<file path="src/rtl/barrel_shifter_pipe.sv">
// barrel_shifter_pipe
// ARM7TDMI-style operand-2 shifter sitting between the register-file B bus
// and the ALU B input. Immediate-amount shifts complete in one cycle;
// register-amount shifts spend an extra cycle in REG, which models the
// additional register read. Result and carry wait in an output register
// until the ALU takes them.
//
// Optional feature macro: SHIFTER_IMM_ROT_EN
//   When defined, imm_rot=1 on an immediate command selects the
//   data-processing immediate form: b_bus[7:0] rotated right by 2*imm[3:0].
//   When undefined, imm_rot is ignored and no rotate-immediate logic exists.

module barrel_shifter_pipe #(
   parameter int DATA_W    = 32,
   parameter int REG_AMT_W = 8
) (
   input  logic                      clk,
   input  logic                      rst_n,
   input  logic                      in_valid,
   output logic                      in_ready,
   input  logic [DATA_W-1:0]         b_bus,
   input  logic                      carry_in,
   input  logic [1:0]                shift_type,
   input  logic [$clog2(DATA_W)-1:0] shift_amount_imm,
   input  logic [REG_AMT_W-1:0]      shift_amount_reg,
   input  logic                      reg_shift,
   input  logic                      imm_rot,
   output logic                      out_valid,
   input  logic                      out_ready,
   output logic [DATA_W-1:0]         alu_input,
   output logic                      carry_out
);

   localparam int SA_W = $clog2(DATA_W);
   localparam logic [REG_AMT_W-1:0] W_AMT = REG_AMT_W'(DATA_W);

   typedef enum logic [1:0] {SH_LSL = 2'b00, SH_LSR = 2'b01, SH_ASR = 2'b10, SH_ROR = 2'b11} shift_t;
   typedef enum logic {ST_IDLE = 1'b0, ST_REG = 1'b1} state_t;

   state_t state_q, state_d;

   logic                 accept;
   logic [DATA_W-1:0]    cap_b;
   logic                 cap_c;
   shift_t               cap_type;
   logic [REG_AMT_W-1:0] cap_amt;

   logic                 load;
   logic [DATA_W-1:0]    sel_b;
   logic                 sel_c;
   shift_t               sel_type;
   logic [REG_AMT_W-1:0] sel_amt;
   logic                 sel_rrx;
   logic [DATA_W:0]      shift_res;   // {carry, result}

   // Register-amount semantics on the full amount; immediate encodings are
   // mapped onto this before the call (LSR/ASR #0 -> #W). Each shift is done
   // one bit wider than the operand so the carry comes out of the same shift.
   function automatic logic [DATA_W:0] shift_core(
      input logic [DATA_W-1:0]    b,
      input logic                 c,
      input shift_t               t,
      input logic [REG_AMT_W-1:0] n
   );
      logic [DATA_W:0]   ext;
      logic [DATA_W-1:0] rot;
      logic [SA_W-1:0]   s;
      s = n[SA_W-1:0];
      shift_core = {c, b};
      if (n != '0) begin
         unique case (t)
            SH_LSL: begin
               if (n < W_AMT) begin
                  ext = {1'b0, b} << s;
                  shift_core = ext;
               end else if (n == W_AMT) begin
                  shift_core = {b[0], {DATA_W{1'b0}}};
               end else begin
                  shift_core = '0;
               end
            end
            SH_LSR: begin
               if (n < W_AMT) begin
                  ext = {b, 1'b0} >> s;
                  shift_core = {ext[0], ext[DATA_W:1]};
               end else if (n == W_AMT) begin
                  shift_core = {b[DATA_W-1], {DATA_W{1'b0}}};
               end else begin
                  shift_core = '0;
               end
            end
            SH_ASR: begin
               if (n < W_AMT) begin
                  ext = $unsigned($signed({b, 1'b0}) >>> s);
                  shift_core = {ext[0], ext[DATA_W:1]};
               end else begin
                  shift_core = {(DATA_W+1){b[DATA_W-1]}};
               end
            end
            default: begin
               // Rotate by N mod W; a multiple of W leaves b with carry b[W-1],
               // which the rotate itself yields because b << W is zero.
               rot = (b >> s) | (b << (DATA_W - int'(s)));
               shift_core = {rot[DATA_W-1], rot};
            end
         endcase
      end
   endfunction

`ifdef SHIFTER_IMM_ROT_EN
   // Data-processing immediate: 8-bit value rotated right by twice the field.
   function automatic logic [DATA_W:0] rot_imm(
      input logic [DATA_W-1:0] b,
      input logic              c,
      input logic [SA_W-1:0]   amt
   );
      int                rs;
      logic [DATA_W-1:0] v;
      logic [DATA_W-1:0] r;
      rs = (2 * (int'(amt) % 16)) % DATA_W;
      v  = DATA_W'(b[7:0]);
      r  = (v >> rs) | (v << (DATA_W - rs));
      rot_imm = {(rs == 0) ? c : r[DATA_W-1], r};
   endfunction
`else
   logic unused_imm_rot;
   assign unused_imm_rot = imm_rot;
`endif

   // Handshake: only IDLE with a free (or draining) output register accepts.
   assign in_ready = rst_n && (state_q == ST_IDLE) && (!out_valid || out_ready);
   assign accept   = in_valid && in_ready;
   assign load     = (accept && !reg_shift) || (state_q == ST_REG);

   // Operand select: captured command in REG, live inputs otherwise.
   always_comb begin
      sel_b    = b_bus;
      sel_c    = carry_in;
      sel_type = shift_t'(shift_type);
      sel_amt  = REG_AMT_W'(shift_amount_imm);
      sel_rrx  = 1'b0;
      if (state_q == ST_REG) begin
         sel_b    = cap_b;
         sel_c    = cap_c;
         sel_type = cap_type;
         sel_amt  = cap_amt;
      end else if (reg_shift) begin
         sel_amt = shift_amount_reg;
      end else if (shift_amount_imm == '0) begin
         if (sel_type == SH_LSR || sel_type == SH_ASR) sel_amt = W_AMT;
         if (sel_type == SH_ROR) sel_rrx = 1'b1;
      end
   end

   // Shift result, with RRX and the optional rotate-immediate overriding it.
   always_comb begin
      if (sel_rrx) begin
         shift_res = {sel_b[0], sel_c, sel_b[DATA_W-1:1]};
      end else begin
         shift_res = shift_core(sel_b, sel_c, sel_type, sel_amt);
      end
`ifdef SHIFTER_IMM_ROT_EN
      if (state_q == ST_IDLE && !reg_shift && imm_rot) begin
         shift_res = rot_imm(b_bus, carry_in, shift_amount_imm);
      end
`endif
   end

   // Next-state logic: a register-amount accept spends exactly one cycle in REG.
   always_comb begin
      state_d = state_q;
      unique case (state_q)
         ST_IDLE: if (accept && reg_shift) state_d = ST_REG;
         default: state_d = ST_IDLE;
      endcase
   end

   // State register; reset returns to IDLE and drops any pending register shift.
   // NOTE: sequential logic uses non-blocking assignments so every flop samples pre-edge values.
   always_ff @(posedge clk or negedge rst_n) begin
      if (!rst_n) state_q <= ST_IDLE;
      else        state_q <= state_d;
   end

   // Capture the command for the second cycle of a register-amount shift.
   // NOTE: these datapath flops are deliberately not reset; they are only read in REG, which reset leaves.
   always_ff @(posedge clk) begin
      if (accept && reg_shift) begin
         cap_b    <= b_bus;
         cap_c    <= carry_in;
         cap_type <= shift_t'(shift_type);
         cap_amt  <= shift_amount_reg;
      end
   end

   // Output register: load a new result, otherwise hold until the ALU takes it.
   always_ff @(posedge clk or negedge rst_n) begin
      if (!rst_n) begin
         out_valid <= 1'b0;
         alu_input <= '0;
         carry_out <= 1'b0;
      end else if (load) begin
         out_valid <= 1'b1;
         alu_input <= shift_res[DATA_W-1:0];
         carry_out <= shift_res[DATA_W];
      end else if (out_ready) begin
         out_valid <= 1'b0;
      end
   end

endmodule

</file>
<file path="config.mk">
export PLATFORM = ihp-sg13g2
export DESIGN_NAME = barrel_shifter_pipe
export DESIGN_NICKNAME = d
export VERILOG_FILES = /design/src/rtl/barrel_shifter_pipe.sv
export SDC_FILE = /design/constraint.sdc
export NUM_CORES = 1
export LEC_CHECK = 0
export BUFFER_PORTS_ARGS = -buffer_cell sg13g2_buf_2
export CAP_MARGIN = 20
export CELL_PAD_IN_SITES_DETAIL_PLACEMENT = 1
export CELL_PAD_IN_SITES_GLOBAL_PLACEMENT = 2
export CORE_MARGIN = 30
export CORE_UTILIZATION = 40
export CTS_BUF_LIST = sg13g2_buf_4
export DETAILED_ROUTE_END_ITERATION = 6
export PLACE_DENSITY_LB_ADDON = 0.1
export RECOVER_POWER = 100
export SLEW_MARGIN = 30
export SYNTH_ARGS = -nofsm -noshare
export SYNTH_HDL_FRONTEND = slang
export SYNTH_SLANG_ARGS = --single-unit
export TNS_END_PERCENT = 5
</file>
<file path="constraint.sdc">
create_clock -name clk -period 2.3 [get_ports clk]
set_clock_uncertainty 0.1 [all_clocks]
set_input_delay 0.115 -clock clk [delete_from_list [all_inputs] [get_ports clk]]
set_output_delay 0.115 -clock clk [all_outputs]
set_load 0.1 [all_outputs]
</file>
Word-level counts from Yosys, hierarchy flattened

Cells that the tools add are included.
W data, S select, Z words.

Word-level logic and storage cells: 60
Output and inout port bits: 35
Bits in registers: 78

Bitwise operators: 2
Equal/unequal tests: 6
Muxes and demuxes: 23
Shift-type cells: 5
$add $sub $neg: 1
$lt $le $gt $ge: 1
Reductions and logical operators: 14

Operators with widths:

| kind                  | number |
|---|---|
| $mux W33              | 7 |
| $pmux W33 S3          | 1 |
| $shl A32 B5 Y33       | 1 |
| $shr A33 B5 Y33       | 1 |
| $sshr A33 B5 Y33      | 1 |
| $mux W32              | 1 |
| $or A32 B32 Y32       | 1 |
| $shl A32 B32 Y32      | 1 |
| $shr A32 B5 Y32       | 1 |
| $mux W8               | 2 |
| $mux W6               | 2 |
| $mux W1               | 9 |
| $eq A8 B6 Y1 const B  | 1 |
| $lt A8 B6 Y1 const B  | 1 |
| $reduce_bool A8 Y1    | 1 |
| $sub A6 B5 Y7 const A | 1 |
| $eq A2 B2 Y1 const B  | 3 |
| $logic_and A1 B1 Y1   | 5 |
| $logic_not A5 Y1      | 1 |
| $eq A2 B1 Y1 const B  | 2 |
| $logic_or A1 B1 Y1    | 3 |
| $logic_not A1 Y1      | 2 |
| $logic_not A2 Y1      | 1 |
| $mux W2               | 1 |
| other kinds (2)       | 2 |

Depth between registers and ports, before layout

Gate-level depths: netlist of run 1.

Depth after elaboration: 12
Mapped depth: 15

Worst setup path before layout of run 1

No wires, ideal clock.

Path type: input to register
Start: in reg_shift
End: reg alu_input[4]
Setup time: 0.125 ns
Cell stages on the path: 14
Arrival time: 1.696 ns
Buffers on the path: 5
Path slack: 0.379 ns
Path through: buf_16 -> mux2_1 -> buf_8 -> mux2_1 -> buf_4 -> xnor2_1 -> buf_4 -> buf_4 -> mux2_1 -> and2_1 -> a221oi_1 -> a22oi_1 -> a221oi_1 -> o21ai_1

Word-level cells in the longest chain between the ends: 8

Ends and longest elaborated chain:

| item                 | line | source |
|---|---|---|
| start, declared      | 26   | `input logic reg_shift,` |
| $mux W8              | 147  | `end else if (reg_shift) begin` |
| $mux W8              | 142  | `if (state_q == ST_REG) begin` |
| $sub A6 B5 Y7        | 103  | `rot = (b >> s) \| (b << (DATA_W - int'(s)));` |
| $shl A32 B32 Y32     | 103  |  |
| $or A32 B32 Y32      | 103  |  |
| $pmux W33 S3         | 71   | `unique case (t)` |
| $mux W33             | 70   | `if (n != '0) begin` |
| $mux W33             | 157  | `if (sel_rrx) begin` |
| end signal, assigned | 204  | `alu_input <= shift_res[DATA_W-1:0];` |
| end, declared        | 30   | `output logic [DATA_W-1:0] alu_input,` |

Several ways; a longest one is shown, not always the timed one.
A chain may end at the register's enable or synchronous reset.

Worst setup path in the final report of run 1

Start: in shift_amount_reg[1]
End: reg carry_out

Word-level cells in the longest chain between the ends: 8

Ends and longest elaborated chain:

| item                                          | line        | source |
|---|---|---|
| start, declared                               | 25          | `input logic [REG_AMT_W-1:0] shift_amount_reg,` |
| $mux W8 *                                     | 147         |  |
| $mux W8 *                                     | 142         |  |
| $sub A6 B5 Y7 or $eq A8 B6 Y1 (tied branches) | 103, 76, 86 |  |
| $shl A32 B32 Y32 (tied with other cells)      | 103         |  |
| $or A32 B32 Y32 (tied with other cells)       | 103         |  |
| $pmux W33 S3                                  | 71          |  |
| $mux W33 *                                    | 70          |  |
| $mux W33 *                                    | 157         |  |
| end signal, assigned                          | 205         | `carry_out <= shift_res[DATA_W];` |
| end, declared                                 | 31          | `output logic carry_out` |

Mark *: on every way between the ends. The rest lies on a longest branch, timed or not.

==> qor.txt, run 1 <==
drt initial violations -> 1117
Routability Congestion -> 0.598
path depth of the worst reg2reg path -> 12
Net Switching -> 2.85 mW
# IOs -> 89
largest net degree at the start of global routing -> 17
DP Worst Slack -> -0.219 ns
CTS root buf -> buf_4
actual slew at the worst max-slew pin -> 0.433 ns
Synth-to-Final Area Change -> 25.9%
combinational power share -> 53.9%
clock latency on the worst-skew pair -> 0.32 ns
Min-Delay Path Class -> in -> reg
Yosys Warn Count -> 1
Worst-path clk slew -> 0.05 ns
final net count -> 1903
Post-Syn Area -> 17600 µm²
CP startpoint -> shift_amount_reg[1]
post-layout min period -> 2.33 ns
Via density -> 7.00
Rel. slew slack -> 82.7%
Initial Utilization -> 40.5%
reg2reg setup slack -> 0.03 ns
CP arrival -> 2.41 ns
drt drc -> 0
CTS max path bufs -> 2
reg2reg start -> state_q
Synth Register Bits -> 78
RR Endpoint -> carry_out
status -> finished, violations left
power consumption -> 6.66 mW
wire length per cell -> 39.0 µm
critical path class -> in -> reg
P_int -> 3.81 mW
Pleak -> 1270 nW
Worst setup SP type -> input port
DRT Pass-1 Iters -> 5
# rows -> 55
die area -> 72800 µm²
DP HPWL -> 60800 µm
Core ar. -> 43500 µm²
Max Cap Viol -> 0
switching share of power -> 42.7%
failing checks -> fanout limit, setup timing
I/O Buffers -> 87
sequential area share after synthesis -> 21.7%
initial antenna violation count -> 0
number of global-route vias before repair -> 12800
sequential share of power -> 36.1%
count of pins over their slew limit -> 0
Syn Inst Count -> 1365
crit-path max FO -> 8
DRT Wirelength -> 72000 µm
Avg Synthesized Cell Area -> 12.9 µm²
Final period util -> 102%
gr usage total -> 12.7%
power per cell area -> 300 nW/µm²
most frequent cells in the layout -> 334 x buf_1, 144 x buf_2, 137 x nor2_1
Finish-stage setup viols -> 4
die height -> 270 µm
Hold Slack -> 0.0896 ns
via count -> 13000
data required time of the worst path -> 2.38 ns
CTS tree -> done
clk sink count -> 78
max-fanout violation count -> 1
worst vdd ir -> 6760 µV
Clock Power Share -> 10.0%
CTS Buf Count -> 17
Setup crit end -> carry_out
crit end category -> register
TAP cells -> 0
most common cell after layout, fill and taps aside -> buf_1
Setup TNS -> -0.0987 ns
DRT antenna net count -> 0
# diodes -> 0
grt total ovfl -> 0
RSZ-0062 raised after global routing -> yes
Final Hold Fails -> 0
post-synthesis cell type count -> 38
share of layout cells above drive strength 1 -> 13.3%
Setup WS post-layout -> -0.0345 ns
DIE WIDTH -> 270 µm
first-pass GRT wire length -> 102000 µm
Max Freq -> 428 MHz
H-tree depth -> 4
[layer usage]
layer   vias up  wire length [µm]  global-route usage [%]
Metal4       35              6130                    1.29
Metal1     5988                 -                       -
Metal2     6200             31900                    28.9
Metal3      729             33400                    21.4
Metal5        -               577                   0.104
[stage by stage]
step,util (%),cell area (µm²),cells
after floorplan,-,17900,1407
after global placement,48.1,20900,1763
after detailed placement,48.1,20900,1763
after CTS,50.5,22000,1829
after global routing,51.0,22200,1849
final,51.0,22200,1849
[registers in the layout (all words and copies together) (netlist names)]
register and flops:
alu_input 32, cap_b 32, cap_amt 8, cap_type 2, cap_c 1, carry_out 1
out_valid 1, state_q 1
[critical path: stages]
cell	delay (ns)
dlygate4sd3_1	0.36
buf_2	0.08
mux2_1	0.12
mux2_2	0.21
buf_2	0.14
buf_1	0.21
buf_2	0.22
mux2_1	0.21
nand2b_1	0.10
o21ai_1	0.11
o21ai_1	0.11
buf_4	0.10
a221oi_1	0.21
a221oi_1	0.11
[cell usage after synthesis]
library cell	count	area, µm²
xor2_1	1	14.5
nor2_1	142	1030
a221oi_1	116	1680
a21oi_1	103	934
nand3b_1	9	114
nor4_1	10	109
nor4_2	2	43.5
inv_2	1	7.26
nand4_1	9	98.0
and4_1	3	43.5
a22oi_1	53	575
dfrbpq_1	78	3820
nor3_1	34	308
nand2b_1	23	209
inv_1	53	288
or3_1	2	25.4
nand3_1	42	381
mux2_2	1	20.0
nor2_2	4	43.5
mux4_1	14	533
and2_1	49	445
or4_1	3	43.5
xnor2_1	3	43.5
buf_2	54	490
buf_8	4	94.3
buf_4	14	203
or2_1	16	145
a21oi_2	4	58.1
nand2_1	136	987
o21ai_1	109	989
tiehi	1	7.26
nor2b_1	15	136
and3_1	8	102
nor3_2	2	32.7
buf_1	72	523
buf_16	2	90.7
a21o_1	39	495
mux2_1	134	2430
[power by group through the flow]
stage,registers [mW],logic (mW),clock network (mW)
floorplan,2.95,1.62,0
finish,2.41,3.59,0.666
global placement,2.42,3.39,0
detailed placement,2.44,3.43,0
global route,2.44,3.78,0.739
CTS,2.41,3.50,0.687
[repair_timing]
| item | 4_1_cts | 5_1_grt |
|---|---|---|
| cloned | 0 | 0 |
| gates resized for setup | 12 | 38 |
| endpoints found under the setup margin | 16 | 32 |
| hold buffers | 45 | 0 |
| endpoints found under the hold margin | 49 | 0 |
| setup buffers | 2 | 20 |
| pin swaps | 5 | 28 |
[worst min path at each step]
stage                       from            to  slack (ns)  depth (start not counted)
floorplan                  rst_n  alu_input[0]        0.11                          0
global placement    alu_input[4]  alu_input[4]        0.17                          2
detailed placement  alu_input[4]  alu_input[4]        0.18                          2
CTS                     in_valid       state_q        0.04                          3
global route            in_valid       state_q        0.05                          3
finish                  in_valid       state_q        0.09                          3
[cell families (layout without fill, tap and decap cells)]
group                  Yosys count  in the layout  synth area share (%)
AND/OR/NAND/NOR                509            509                  24.4
AO/OA/AOI/OAI                  424            424                  26.9
buffers and inverters          200            642                  9.64
multiplexers                   149            149                  17.0
flip-flops                      78             78                  21.7
XOR/XNOR                         4              4                 0.330
other                            1             43                0.0412
[final cells by class]
| type | count | area, µm² |
|---|---|---|
| multi-input combinational | 1086 | 12200 |
| sequential | 78 | 3820 |
| timing repair buffer | 569 | 5300 |
| inverter | 54 | 296 |
| clock inverter | 2 | 10.9 |
| fill | 3258 | 21300 |
| clock buffer | 17 | 247 |
| tie | 43 | 312 |
(Power assumes the default switching activity.)
==> run 2: changes to the inputs <==
Settings changed: CELL_PAD_IN_SITES_DETAIL_PLACEMENT 1 to unset, CELL_PAD_IN_SITES_GLOBAL_PLACEMENT 2 to unset, CORE_UTILIZATION 40 to 60, PLACE_DENSITY set to 0.8, PLACE_DENSITY_LB_ADDON 0.1 to unset.
==> run 2 against run 1 <==
The run still ends with fanout limit, setup timing unresolved. Critical path depth shrank 2. Routed wire length is 15% lower. Count of clock-buffer cells in the layout is the same. Total power down 4.0%. Die area down 27%. Hold slack better by 0.048 ns. Core utilization rose by 23 points. Highest routed layer unchanged.
==> qor.txt, run 2 (synthesis results as in run 1) <==
status -> finished, violations left (unchanged)
failing checks -> fanout limit, setup timing (unchanged)
CP startpoint -> state_q (was shift_amount_reg[1])
Min-Delay Path Class -> in -> reg (unchanged)
DRT Pass-1 Iters -> 5 (unchanged)
initial antenna violation count -> 0 (unchanged)
Core ar. -> 29100 µm² (was 43500 µm²)
CTS max path bufs -> 2 (unchanged)
worst vdd ir -> 6660 µV (was 6760 µV)
drt initial violations -> 1779 (was 1117)
reg2reg start -> state_q (unchanged)
CTS root buf -> buf_4 (unchanged)
TAP cells -> 0 (unchanged)
final net count -> 1838 (was 1903)
largest net degree at the start of global routing -> 17 (unchanged)
drt drc -> 0 (unchanged)
Rel. slew slack -> 81.8% (was 82.7%)
I/O Buffers -> 87 (unchanged)
Post-Layout Cell Count -> 1784 (was 1849)
power per cell area -> 298 nW/µm² (was 300 nW/µm²)
actual slew at the worst max-slew pin -> 0.455 ns (was 0.433 ns)
min-delay src -> in_valid (unchanged)
Worst setup SP type -> register (was input port)
CP arrival -> 2.37 ns (was 2.41 ns)
critical path class -> reg -> reg (was in -> reg)
power consumption -> 6.39 mW (was 6.66 mW)
Finish-stage setup viols -> 1 (was 4)
via count -> 13300 (was 13000)
# diodes -> 0 (unchanged)
DRT Wirelength -> 61300 µm (was 72000 µm)
clock latency on the worst-skew pair -> 0.31 ns (was 0.32 ns)
max-fanout violation count -> 1 (unchanged)
# IOs -> 89 (unchanged)
top flop regs -> alu_input x32, cap_b x32, cap_amt x8 (unchanged)
DIE WIDTH -> 231 µm (was 270 µm)
Synth-to-Final Area Change -> 21.8% (was 25.9%)
RSZ-0062 raised after global routing -> yes (unchanged)
Worst-path clk slew -> 0.05 ns (about the same)
data required time of the worst path -> 2.36 ns (was 2.38 ns)
Final Hold Fails -> 0 (unchanged)
CTS Buf Count -> 17 (unchanged)
count of pins over their slew limit -> 0 (unchanged)
first-pass GRT wire length -> 89000 µm (was 102000 µm)
share of layout cells above drive strength 1 -> 11.5% (was 13.3%)
crit end category -> register (unchanged)
clk sink count -> 78 (unchanged)
die height -> 231 µm (was 270 µm)
DRT antenna net count -> 0 (unchanged)
Via density -> 7.43 (was 7.00)
Max Freq -> 433 MHz (was 428 MHz)
Max Cap Viol -> 0 (unchanged)
DP HPWL -> 50500 µm (was 60800 µm)
Routability Congestion -> 0.761 (was 0.598)
fin util -> 73.7% (was 51.0%)
post-layout min period -> 2.31 ns (was 2.33 ns)
wire length per cell -> 34.3 µm (was 39.0 µm)
gr usage total -> 14.6% (was 12.7%)
cell count after placement -> 1687 (was 1763)
Setup WS post-layout -> -0.0101 ns (was -0.0345 ns)
Initial Utilization -> 60.6% (was 40.5%)
Pleak -> 604 nW (was 1270 nW)
crit-path max FO -> 8 (unchanged)
die area -> 53500 µm² (was 72800 µm²)
# rows -> 45 (was 55)
most frequent cells in the layout -> 306 x buf_1, 140 x nor2_1, 132 x nand2_1 (was 334 x buf_1, 144 x buf_2, 137 x nor2_1)
CTS tree -> done (unchanged)
H-tree depth -> 4 (unchanged)
most common cell after layout, fill and taps aside -> buf_1 (unchanged)
Hold Slack -> 0.137 ns (was 0.0896 ns)
grt total ovfl -> 0 (unchanged)
Final period util -> 100% (was 102%)
number of global-route vias before repair -> 12100 (was 12800)
==> run 2: changes by cell type in the layout (fill, tap and decap cells not counted), moves of 3 or more <==
cell,change
nor2_1,+3
buf_2,-18
buf_4,-12
buf_1,-28
nor2_2,-3
buf_8,-7
==> run 2: worst max-delay path, cell delays in order (launching register included) <==
cell and delay, ns:
dfrbpq_1 0.20, inv_2 0.08, mux2_2 0.23, buf_2 0.13, buf_2 0.14, a221oi_1 0.23, buf_2 0.17, nor2_1 0.06
nor3_2 0.19, a21oi_1 0.11, a21oi_1 0.21, a221oi_1 0.19, a221oi_1 0.13
==> run 2: layer usage <==
metal	up-vias	share of wire, %	global-route usage [%]	wire length [µm]
Metal1	5853	-	-	-
Metal3	1371	43	23.5	26600
Metal5	-	2.5	0.512	1510
Metal2	5879	38	32.8	23100
Metal4	152	16	2.75	9990
==> run 2: cell type report <==
cell class,instances,area (µm²)
Clock buffer,17,247
Timing Repair Buffer,504,4590
Multi-Input combinational cell,1086,12200
Sequential cell,78,3820
Tie cell,43,312
Fill cell,1424,7630
Inverter,54,296
Clock inverter,2,10.9
==> run 2: path summary, 6_finish.rpt <==
| path | endpoint | slack, ns | cells after the start |
|---|---|---|---|
| min reg2reg | alu_input[4] | 0.19 | 2 |
| max | alu_input[10] | -0.01 | 12 |
| min | state_q | 0.14 | 3 |
| max reg2reg | alu_input[10] | -0.01 | 12 |
| min in group asynchronous | alu_input[13] | 0.43 | 2 |
| max in group asynchronous | state_q | 0.92 | 5 |
==> run 2: repair_timing <==
action	in CTS	in global routing
pin swaps	1	27
setup buffers	0	33
gates resized for setup	3	39
hold endpoints to repair	46	0
gates cloned	0	0
hold buffers	45	0
endpoints found under the setup margin	23	33
==> run 2: report_power, final <==
part | internal, mW | switching [mW]
Combinational | 1.19 | 2.18
Sequential | 2.26 | 0.151
Clock | 0.272 | 0.339
Total | 3.72 | 2.67
==> run 2: through the flow <==
step           worst slack (ns)  area (µm²)  setup TNS [ns]
4_1_cts                0.000779       21100               0
3_5_place_dp             -0.240       20100           -3.05
6_report                -0.0101       21400         -0.0101
5_1_grt                 -0.0856       21400          -0.773
2_1_floorplan             0.379       17900               0
3_3_place_gp             0.0509       20100               0
==> run 3: changes to the inputs <==
Settings changed: BUFFER_PORTS_ARGS -buffer_cell sg13g2_buf_2 to unset, DONT_BUFFER_PORTS set to 1, PLACE_DENSITY 0.8 to 0.76, REMOVE_ABC_BUFFERS set to 1.
==> run 3 against run 2 <==
The run ends with fanout limit unresolved. Routed wire length down 4.0%. First-iteration DRC count down 17%. Non-clock buffer count down 145. Final cell count down 8.1%. Maximum frequency up 0.45%. Flip-flop and latch count unchanged. Register-to-register slack about the same. Critical path depth down 1. Via count down 4.9%. Count of clock-buffer cells in the layout unchanged. Critical path type unchanged. Critical endpoint is now alu_input[17]. Highest routed layer unchanged.
==> qor.txt, run 3 (synthesis results as in run 1) <==
critical path class -> reg -> reg (unchanged)
Synth-to-Final Area Change -> 15.3% (was 21.8%)
die height -> 231 µm (unchanged)
largest net degree at the start of global routing -> 36 (was 17)
initial antenna violation count -> 0 (unchanged)
DRT antenna net count -> 0 (unchanged)
switching share of power -> 41.9% (was 41.8%)
DRT Pass-1 Iters -> 5 (unchanged)
max-fanout violation count -> 1 (unchanged)
min-delay src -> b_bus[16] (was in_valid)
Clock Power Share -> 9.9% (was 9.6%)
Worst-path clk slew -> 0.05 ns (about the same)
worst vdd ir -> 10600 µV (was 6660 µV)
P_int -> 3.60 mW (was 3.72 mW)
data required time of the worst path -> 2.37 ns (was 2.36 ns)
Setup crit end -> alu_input[17] (was alu_input[10])
RR Endpoint -> alu_input[17] (was alu_input[10])
most frequent cells in the layout -> 230 x buf_1, 137 x nor2_1, 132 x mux2_1 (was 306 x buf_1, 140 x nor2_1, 132 x nand2_1)
DIE WIDTH -> 231 µm (unchanged)
drt drc -> 0 (unchanged)
reg2reg setup slack -> 0.0003 ns (was -0.01 ns)
grt Metal4 use -> 2.29% (was 2.75%)
Worst setup SP type -> register (unchanged)
Metal3 usage -> 23.0% (was 23.5%)
cell count after placement -> 1563 (was 1687)
power per cell area -> 305 nW/µm² (was 298 nW/µm²)
Post-Layout Cell Count -> 1639 (was 1784)
TAP cells -> 0 (unchanged)
post-layout min period -> 2.30 ns (was 2.31 ns)
status -> finished, violations left (unchanged)
most common cell after layout, fill and taps aside -> buf_1 (unchanged)
CP arrival -> 2.37 ns (about the same)
Via density -> 7.69 (was 7.43)
CP startpoint -> state_q (unchanged)
clock latency on the worst-skew pair -> 0.31 ns (about the same)
I/O Buffers -> 0 (was 87)
gr usage total -> 14.0% (was 14.6%)
first-pass GRT wire length -> 85200 µm (was 89000 µm)
actual slew at the worst max-slew pin -> 0.488 ns (was 0.455 ns)
reg2reg start -> state_q (unchanged)
routing usage on Metal2 -> 31.0% (was 32.8%)
failing checks -> fanout limit (was fanout limit, setup timing)
crit-path max FO -> 8 (unchanged)
die area -> 53500 µm² (unchanged)
Final period util -> 100% (about the same)
Rel. slew slack -> 80.5% (was 81.8%)
CTS root buf -> buf_4 (unchanged)
CTS max path bufs -> 2 (unchanged)
Min-Delay Path Class -> in -> reg (unchanged)
share of layout cells above drive strength 1 -> 8.36% (was 11.5%)
RSZ-0062 raised after global routing -> yes (unchanged)
Hold Slack -> 0.0201 ns (was 0.137 ns)
H-tree depth -> 4 (unchanged)
Core ar. -> 29100 µm² (unchanged)
drt initial violations -> 1473 (was 1779)
DRT Wirelength -> 58800 µm (was 61300 µm)
final net count -> 1693 (was 1838)
fill cell count -> 1486 (was 1424)
clk sink count -> 78 (unchanged)
DP HPWL -> 48700 µm (was 50500 µm)
number of global-route vias before repair -> 11600 (was 12100)
path depth of the worst reg2reg path -> 11 (was 12)
Initial Utilization -> 60.6% (unchanged)
CTS Buf Count -> 17 (unchanged)
# rows -> 45 (unchanged)
wire length per cell -> 35.9 µm (was 34.3 µm)
Routability Congestion -> 0.749 (was 0.761)
count of pins over their slew limit -> 0 (unchanged)
crit end category -> register (unchanged)
sequential share of power -> 48.3% (was 37.7%)
Pleak -> 659 nW (was 604 nW)
# IOs -> 89 (unchanged)
via count -> 12600 (was 13300)
combinational power share -> 41.7% (was 52.7%)
Max Freq -> 435 MHz (was 433 MHz)
power consumption -> 6.20 mW (was 6.39 mW)
Final Hold Fails -> 0 (unchanged)
Net Switching -> 2.60 mW (was 2.67 mW)
top flop regs -> alu_input x32, cap_b x32, cap_amt x8 (unchanged)
most used routing layer -> Metal2 (unchanged)
grt total ovfl -> 0 (unchanged)
Finish-stage setup viols -> 0 (was 1)
Max Cap Viol -> 0 (unchanged)
CTS tree -> done (unchanged)
# diodes -> 0 (unchanged)
==> run 3: area by class of cell <==
| class | count | area (µm²) | area share [%] |
|---|---|---|---|
| Clock inverter | 2 | 10.9 | 0.0536 |
| Tie cell | 43 | 312 | 1.54 |
| Multi-Input combinational cell | 1086 | 12200 | 60.0 |
| Inverter | 54 | 296 | 1.46 |
| Clock buffer | 17 | 247 | 1.22 |
| Sequential cell | 78 | 3820 | 18.8 |
| Timing Repair Buffer | 359 | 3430 | 16.9 |
==> run 3: critical path, stage by stage, from the launching register on <==
cell	delay, ns
dfrbpq_1	0.20
inv_2	0.10
buf_2	0.14
buf_1	0.12
a21o_2	0.23
nor4_2	0.33
mux2_1	0.27
nor2_1	0.19
a221oi_1	0.19
o21ai_1	0.10
a221oi_1	0.09
a221oi_1	0.11
==> run 3: worst min-delay path by stage <==
stage	slack, ns	cells past startpoint	end
2_1_floorplan	0.11	0	alu_input[0]
3_3_place_gp	0.11	2	cap_b[16]
3_5_place_dp	0.12	2	cap_b[1]
4_1_cts	0.0009	3	alu_input[15]
5_1_grt	0.02	3	alu_input[15]
6_report	0.02	3	alu_input[15]
==> run 3: per-stage QoR <==
stage                     area [µm²]  setup slack, ns  TNS, ns  util [%]
final                          20300         0.000347        0      69.8
after detailed placement       19100          -0.0213  -0.0213      65.6
after floorplan                16500            -2.42  -111.65         -
after global placement         19100          -0.0156  -0.0156      65.6
after CTS                      20100          0.00452        0      69.1
after global routing           20300          -0.0580   -0.349      69.8
==> run 3: repair_timing <==
action,in CTS,in global routing
setup buffers,0,6
hold buffers,45,0
resized for setup,1,34
pin swaps,0,8
endpoints found under the hold margin,84,0
endpoints found under the setup margin,1,31
==> run 3: power groups by stage <==
stage | Sequential, mW | Clock [mW] | Combinational (mW)
floorplan | 2.96 | 0 | 1.54
global placement | 3.02 | 0 | 2.33
detailed placement | 3.03 | 0 | 2.37
CTS | 3.01 | 0.625 | 2.43
global route | 3.04 | 0.682 | 2.71
finish | 3.00 | 0.616 | 2.59
==> run 3: layer usage <==
metal | routed length [µm] | up-vias
Metal1 | - | 5564
Metal2 | 22100 | 5595
Metal3 | 25900 | 1261
Metal4 | 9040 | 181
Metal5 | 1730 | -
